### config.mk
export PLATFORM = asap7
export DESIGN_NAME = option_fifo_sequencer
export DESIGN_NICKNAME = d
export VERILOG_FILES = /design/src/rtl/option_fifo_sequencer.sv
export SDC_FILE = /design/constraint.sdc
export NUM_CORES = 1
export LEC_CHECK = 0
export BUFFER_PORTS_ARGS = -buffer_cell BUFx4_ASAP7_75t_R
export CAP_MARGIN = 20
export CORE_MARGIN = 2
export CORE_UTILIZATION = 60
export CORNER = BC
export DETAILED_ROUTE_END_ITERATION = 8
export PLACE_DENSITY = 0.79
export SYNTH_ARGS = -nofsm -noshare
export SYNTH_HDL_FRONTEND = slang
export SYNTH_SLANG_ARGS = --single-unit
### constraint.sdc
# times in ps, capacitances in fF
create_clock -name clk_i -period 463 [get_ports clk_i]
set_input_delay 23.15 -clock clk_i [delete_from_list [all_inputs] [get_ports clk_i]]
set_output_delay 23.15 -clock clk_i [all_outputs]
set_load 5 [all_outputs]
### src/rtl/option_fifo_sequencer.sv
// option_fifo_sequencer: circular buffer of line markers and options feeding the line solver.
// Markers recirculate on pop. Options are held until a keep/drop verdict arrives.
module option_fifo_sequencer #(
    parameter int SIZE  = 3,
    parameter int DW    = 3,
    parameter int DEPTH = 64
) (
    input  logic                     clk_i,
    input  logic                     rst_ni,
    input  logic                     load_valid_i,
    output logic                     load_ready_o,
    input  logic                     load_is_line_i,
    input  logic [DW-1:0]            load_data_i,
    input  logic                     load_last_i,
    output logic                     out_valid_o,
    input  logic                     out_ready_i,
    output logic                     out_is_line_o,
    output logic [DW-1:0]            out_data_o,
    input  logic                     wb_valid_i,
    input  logic                     wb_keep_i,
    input  logic                     flush_i,
    output logic [$clog2(DEPTH):0]   occupancy_o,
    output logic                     busy_o,
    output logic                     err_o
);
    localparam int AW = $clog2(DEPTH);

    if (DW < SIZE || DW < $clog2(2 * SIZE) || (DEPTH & (DEPTH - 1)) != 0) begin : g_bad_param
        $error("option_fifo_sequencer: illegal DW or DEPTH");
    end

    typedef enum logic {LOAD, RUN} state_e;

    state_e        state_q, state_d;
    logic [AW-1:0] head_q, head_d, tail_q, tail_d;
    logic [AW:0]   occ_q, occ_d;
    logic          busy_q, busy_d, err_q, err_d;
    logic [DW:0]   hold_q, hold_d;
    logic [DW:0]   mem_q [DEPTH];

    logic [DW:0] head_entry, wr_data;
    logic        load_acc, pop, pop_line, pop_opt, verdict, requeue, wr_en;

    assign head_entry    = mem_q[head_q];
    assign out_is_line_o = head_entry[DW];
    assign out_data_o    = head_entry[DW-1:0];
    // The top occupancy bit is set only when all DEPTH slots are filled.
    assign load_ready_o  = (state_q == LOAD) & ~occ_q[AW];
    assign out_valid_o   = (state_q == RUN) & (occ_q != '0) & ~busy_q;
    assign occupancy_o   = occ_q;
    assign busy_o        = busy_q;
    assign err_o         = err_q;

    always_comb begin
        load_acc = load_valid_i & load_ready_o;
        pop      = out_valid_o & out_ready_i;
        pop_line = pop & out_is_line_o;
        pop_opt  = pop & ~out_is_line_o;
        verdict  = wb_valid_i & busy_q;
        requeue  = verdict & wb_keep_i;
        // Load, marker pop and verdict are mutually exclusive, so one write port suffices.
        wr_en    = ~flush_i & (load_acc | pop_line | requeue);
        wr_data  = load_acc ? {load_is_line_i, load_data_i} : pop_line ? head_entry : hold_q;
        state_d  = flush_i ? LOAD : (load_acc & load_last_i) ? RUN : state_q;
        head_d   = flush_i ? '0 : pop ? head_q + 1'b1 : head_q;
        tail_d   = flush_i ? '0 : wr_en ? tail_q + 1'b1 : tail_q;
        occ_d    = flush_i ? '0 : occ_q + (AW+1)'(load_acc | requeue) - (AW+1)'(pop_opt);
        busy_d   = ~flush_i & (pop_opt | (busy_q & ~verdict));
        hold_d   = pop_opt ? head_entry : hold_q;
        err_d    = err_q | (~flush_i & ((wb_valid_i & ~busy_q)
                 | (load_valid_i & (state_q != LOAD))
                 | (load_valid_i & load_last_i & ~load_ready_o & (state_q == LOAD))));
    end

    always_ff @(posedge clk_i or negedge rst_ni) begin
        if (!rst_ni) begin
            state_q <= LOAD;
            head_q  <= '0;
            tail_q  <= '0;
            occ_q   <= '0;
            busy_q  <= 1'b0;
            err_q   <= 1'b0;
            hold_q  <= '0;
        end else begin
            state_q <= state_d;
            head_q  <= head_d;
            tail_q  <= tail_d;
            occ_q   <= occ_d;
            busy_q  <= busy_d;
            err_q   <= err_d;
            hold_q  <= hold_d;
        end
    end

    always_ff @(posedge clk_i) begin
        if (wr_en) mem_q[tail_q] <= wr_data;
    end
endmodule

==> metrics, run 1 <==
setup TNS=-187 ps; Die W=23.4 um; Placer Congestion=0.614; layout cell share with drive strength beyond 1=33.8%; dpl cells=1978; Post-synth top cells=340 x AO21x1, 261 x INVx1, 256 x DFFHQNx1, 253 x OA21x2, 134 x NAND2x1; Max Cap Viol=0; final WL=5.33 mm; Worst Tran Pin Value=204 ps; TritonCTS Buffers=35; RSZ-0062 raised after global routing=no; Starting Density=60.9%; Mapped Cells=1871; post-CTS setup repair buffer count=0; Tightest Hold Check Type=input port to flip-flop; post-synth top area cell=DFFHQNx1; clk sinks=282; CTS tree=built; CP Capture Type=flip-flop; grt ovf=0; crit path max fanout=82; max-slew violations=0; Final Non-Filler Cells=2056; static leakage=172 nW; wire length on M3=2.69 mm; Mapped Area=226 um2; ys async rst share=9.22%; Seq cells post-synth=282; slowest library cell on the worst path=DFFASRHQNx1; core region area=371 um2; IO Count=27; Pre-antenna DRT Iters=4; ys flop type=DFFHQNx1; Filler cells=1868; ANT nets after route=0; crit path kind=flip-flop to flip-flop; top-count cell post-synth=AO21x1; final hold vios=0; H-tree depth=2; nets@finish=1902; Ys Warns=1; routed wl M4=631 um; sequential share of the synthesized area=37.5%; critical path required time=525 ps; Die Area=547 um2; Distinct cells, synth=44; worst path cell trace=BUFx6f > BUFx6f > NOR2x1 > AO21x1 > AO21x1 > OA21x2 > OR4x1 > BUFx3 > AO31x2 > BUFx24 > NAND2x1 > OA21x2; Port Buffers=26; final setup fails=21; top cells by area, synth=DFFHQNx1 33%, AO21x1 13%, OA21x2 11%; clock transition at the registers of the reported paths=13 ps; total power=0.00256 W; WL/cell=2.59 um; root buf cell=BUFx4; first-pass GRT wire length=8.07 mm; setup ws final=-22.0 ps; fin area=237 um2; Highest Clock Rate=2060 MHz; DIE HEIGHT=23.4 um; vias in the first global route=14900; outcome=finished, violations left; clk_skew=7.16 ps; Startpoint Class=flip-flop; maximum vdd drop=3.82 mV; violations in the final reports=negative setup slack; tightest slew margin relative to the limit=36.2%; vias per cell=8.17; Final Cycle Share=105%; Vias=16800; Area Overhead vs Synth=4.89%; CP peak stage delay=53 ps; Post-Syn Area per Cell=0.121 um2; clk buf depth=3; DP HPWL=3.65 mm; Final min period=485 ps; M2 WL=1.87 mm; Area after DPL=226 um2; FP Rows=71; P per Cell Area=10800 mW/mm2; DRC Markers=0; Iteration-0 DRC Markers=487; pin count of the biggest net entering global routing=83; Synth top area share=33.1%; ANT cells=0; gr usage total=11.4%; Clock Latency Late Sink=75 ps; Arr. time, crit path=547 ps
-- flip-flops by register name (all words and copies together) (netlist names) --
name	flops
mem_q	256
occupancy_o	7
head_q	6
tail_q	6
hold_q	4
busy_o	1
err_o	1
state_q	1
-- layout make-up --
| type | instances | area (um2) | share of cell area, % |
|---|---|---|---|
| multi-input cells | 1191 | 117 | 49.4 |
| flip-flops and latches | 282 | 84.5 | 35.7 |
| inverters | 265 | 11.6 | 4.92 |
| repair buffers | 88 | 9.19 | 3.88 |
| clock buffers | 57 | 8.69 | 3.67 |
| well taps | 142 | 4.14 | 1.75 |
| tie cells | 26 | 1.14 | 0.481 |
| clock inverters | 5 | 0.394 | 0.166 |
-- report_power, final --
part	leakage [nW]	total (W)	switching (W)	internal [W]
clock network	7.64	0.000826	0.000353	0.000472
registers	43.8	0.00101	0.0000355	0.000971
logic	121	0.000728	0.000441	0.000286
-- per-layer routing --
layer	up-vias	global-route usage (%)	part of all wire [%]
M4	127	2.12	12
M3	1161	24.1	50
M7	-	0	0
M5	2	2.37	2.6
M2	9189	26.2	35
M6	0	0	0.056
M1	6319	-	-
-- metrics by stage --
step	hold WS [ps]	setup WS, ps	utilization [%]
floorplan	6.25	74.0	-
global placement	32.6	58.9	61.1
CTS	1.99	49.2	63.8
global route	2.87	11.5	63.9
finish	6.72	-22.0	63.9
detailed placement	32.6	56.1	61.1
-- cells by family after synthesis --
family                   share of synthesized area, %
AO/OA/AOI/OAI                                    32.9
XOR/XNOR                                        0.569
adder cells (fa/ha/maj)                        0.0905
buffers and inverters                            10.7
flip-flops                                       37.5
other                                          0.0194
AND/OR/NAND/NOR                                  18.3
-- path summary, 6_finish.rpt --
kind / from / to / slack, ps / cells after the start
hold reg to reg: hold_q[3] / hold_q[3] / 43 / 1
setup / recovery: head_q[0] / mem_q[27][3] / -22 / 12
setup reg to reg: head_q[0] / mem_q[27][3] / -22 / 12
hold / removal: load_last_i / state_q / 7 / 5
max in group asynchronous: rst_ni / head_q[2] / 427 / 5
min in group asynchronous: rst_ni / err_o / 11 / 5
-- worst max-delay path, delay by kind of cell (launching register included) --
| family | cells | cell delay (ps) |
|---|---|---|
| simple gates | 3 | 100 |
| compound gates | 5 | 117 |
| flops | 1 | 53 |
| buf+inv | 4 | 102 |
-- placed cells by master (no fill, tap or decap), types with 4 or more instances in the layout --
cell type,Yosys,final
AND2x2,121,121
AND3x1,38,38
AND4x1,13,13
AO21x1,340,340
AO221x1,6,6
AO22x1,11,11
AO32x1,5,5
AOI22x1,6,6
BUFx2,73,24
BUFx3,27,28
BUFx4,0,32
BUFx4f,10,8
BUFx6f,18,17
BUFx8,0,31
DFFASRHQNx1,26,26
DFFHQNx1,256,256
INVx1,261,261
INVx2,4,4
INVx3,0,4
NAND2x1,134,133
NAND2x2,20,21
NOR2x1,22,22
NOR3x1,4,4
OA211x2,69,69
OA21x2,253,253
OA22x2,4,4
OAI21x1,29,29
OR2x2,4,4
OR3x1,53,53
OR4x1,17,17
OR5x1,13,13
TIEHIx1,1,26
XNOR2x2,8,8
-- what timing repair did --
item                                   in CTS  in global routing
endpoints found under the hold margin      35                  0
setup endpoints to repair                   0                  3
gates resized for setup                     0                  1
hold buffers                               16                  0
Power figures use the tool's default switching activity.
==> run 2: changes to the inputs <==
--- a/config.mk
+++ b/config.mk
@@ -6,8 +6,7 @@
 export NUM_CORES = 1
 export LEC_CHECK = 0
 export BUFFER_PORTS_ARGS = -buffer_cell BUFx4_ASAP7_75t_R
-export CAP_MARGIN = 20
-export CORE_MARGIN = 2
+export CORE_MARGIN = 1
 export CORE_UTILIZATION = 60
 export CORNER = BC
 export DETAILED_ROUTE_END_ITERATION = 8
==> constraint.sdc (replaced) <==
# times in ps, capacitances in fF
create_clock -name clk_i -period 590 [get_ports clk_i]
set_input_delay 29.5 -clock clk_i [delete_from_list [all_inputs] [get_ports clk_i]]
set_output_delay 29.5 -clock clk_i [all_outputs]
set_load 5 [all_outputs]
==> run 2 against run 1 <==
The flow now finishes without violations. Clock-buffer cell count grew 1. Global-route usage up 1.9 points. Worst setup slack improved by 110 ps. Clock power fell by 25%. Highest routed layer unchanged. Final area is 1.8% lower. Utilization shrank 1.1 points. Largest cell class unchanged. Wire length shrank 3.4%.
==> metrics, run 2 (synthesized netlist as in run 1, its figures left out) <==
outcome=complete, no violations; switching share of power=32.2% (-0.24 points); wire length on M3=2.59 mm (-3.8%); sequential share of power=40.6% (+1.3 points); worst path cell trace=BUFx6f > BUFx3 > NAND2x1 > OA211x2 > OR4x1 > AND4x1 > OA22x2 > AO31x2 > BUFx6f > NAND2x1 > OA21x2; Crit path buffers/inverters=3 (-1); CTS tree=built; pin count of the biggest net entering global routing=126 (+52%); DRC Markers=0 (unchanged); crit path max fanout=125 (+52%); crit path kind=flip-flop to flip-flop; Reg-to-Reg Start=head_q[0]; Final Non-Filler Cells=2021 (-1.7%); FP Rows=71 (unchanged); RSZ-0062 raised after global routing=no; commonest non-fill, non-tap cell in the layout=AO21x1; Worst Tran Pin Value=238 ps (+33.9 ps); DP HPWL=3.28 mm (-10%); H-tree depth=2 (unchanged); nets@finish=1868 (-1.8%); critical path required time=651 ps (+126 ps); Highest Clock Rate=1990 MHz (-3.3%); Die Area=458 um2 (-16%); combinational group share of total power=27.5% (-0.9 points); Filler cells=1913 (+2.4%); WL/cell=2.55 um (-1.7%); dpl ws=116 ps (+59.9 ps); slowest library cell on the worst path=BUFx3; setup ws final=88.4 ps (+110 ps); final WL=5.15 mm (-3.4%); Final Cycle Share=85.0% (-20 points); clock share of power=31.9% (-0.4 points); core region area=371 um2 (unchanged); final setup fails=0 (-100%); DIE HEIGHT=21.4 um (-8.6%); clock transition at the registers of the reported paths=12 ps (about the same); ANT cells=0 (unchanged); Max Cap Viol=0 (unchanged); Die W=21.4 um (-8.6%); max-slew violations=0 (unchanged); register name with the most flops=mem_q; vias in the first global route=14600 (-2.1%); Startpoint Class=flip-flop; min-delay src=flush_i; final hold vios=0 (unchanged); IO Count=27 (unchanged); TritonCTS Buffers=34 (-2.9%); top cell family by delay on the critical path=buffers and inverters; switching power=0.000626 W (-24%); setup TNS=0 ps (+187 ps); P per Cell Area=8380 mW/mm2 (-23%); Tightest Hold Check Type=input port to flip-flop; most frequent cells in the layout=340 x AO21x1, 262 x INVx1, 256 x DFFHQNx1; Clock Latency Late Sink=72 ps (-3 ps); CP peak stage delay=49 ps (-4 ps); routed wl M4=645 um (+2.2%); Iteration-0 DRC Markers=473 (-2.9%); tightest slew margin relative to the limit=25.6% (-11 points); clk sinks=282 (unchanged); Port Buffers=26 (unchanged); final core occ=62.7% (-1.1 points); Vias=16600 (-1.0%); layout cell share with drive strength beyond 1=32.4% (-1.3 points); Starting Density=60.9% (unchanged); Int Power=0.00132 W (-24%); CP Capture Type=flip-flop; static leakage=167 nW (-3.0%); Final min period=502 ps (+16.7 ps); first-pass GRT wire length=7.79 mm (-3.5%); CP startpoint=head_q[0]; M2 WL=1.77 mm (-5.3%); CTS resizes=0 (unchanged); clk buf depth=3 (unchanged); Arr. time, crit path=563 ps (+16 ps); root buf cell=BUFx4; grt ovf=0 (unchanged); ANT nets after route=0 (unchanged); clk_skew=5.03 ps (-2.13 ps); Area Overhead vs Synth=3.03%; gr usage total=13.3% (+1.9 points); Pre-antenna DRT Iters=4 (unchanged); maximum vdd drop=2.54 mV (-33%); max reg flops=256 (unchanged); vias per cell=8.22 (+0.67%); Placer Congestion=0.607 (-1.1%); dpl cells=1949 (-1.5%)
[run 2: per-stage QoR]
stage	hold slack [ps]	power, W	instance area, um2
global route	0.184	0.00199	232
detailed placement	39.0	0.00134	223
global placement	38.4	0.00134	223
CTS	1.08	0.00194	232
finish	2.13	0.00195	232
floorplan	12.6	0.00133	227
[run 2: repair_timing]
item / in CTS / in global routing
setup buffers: 0 / 0
hold buffers: 12 / 0
endpoints found under the hold margin: 32 / 0
[run 2: layout make-up]
class / instances / area, um2 / share of cell area, %
clock buffer: 58 / 8.53 / 3.67
tap: 142 / 4.14 / 1.78
timing repair buffer: 55 / 5.48 / 2.36
tie: 26 / 1.14 / 0.489
sequential: 282 / 84.5 / 36.4
clock inverter: 2 / 0.117 / 0.0502
multi-input combinational: 1191 / 117 / 50.3
inverter: 265 / 11.6 / 5.01
[run 2: path summary, 6_finish.rpt]
kind                                 to  slack (ps)  depth (start not counted)
max                        mem_q[19][2]          88                         11
min                           tail_q[3]           2                          4
max reg2reg                mem_q[19][2]          88                         11
min reg2reg                   hold_q[3]          43                          1
max in group asynchronous     head_q[0]         559                          4
min in group asynchronous         err_o          11                          4
[run 2: power groups by stage]
| stage | clock, W | combinational [W] | sequential (W) |
|---|---|---|---|
| floorplan | 0 | 0.000520 | 0.000805 |
| global placement | 0 | 0.000523 | 0.000812 |
| detailed placement | 0 | 0.000526 | 0.000812 |
| CTS | 0.000620 | 0.000529 | 0.000790 |
| global route | 0.000643 | 0.000552 | 0.000792 |
| finish | 0.000621 | 0.000536 | 0.000791 |
[run 2: worst register-to-register path: cells and delay by family, from the launching register on]
kind | cells | stage delay [ps]
buffers and inverters | 3 | 191
AOI/OAI and AO/OA | 4 | 122
and+or+nand+nor | 4 | 131
DFF | 1 | 48
[run 2: per-layer routing]
metal	part of all wire (%)	vias up	GRT usage, %
M1	-	6250	-
M4	13	146	2.89
M6	0.12	0	0.124
M2	34	8978	31.0
M5	2.7	4	2.25
M7	0	-	0
M3	50	1244	28.2
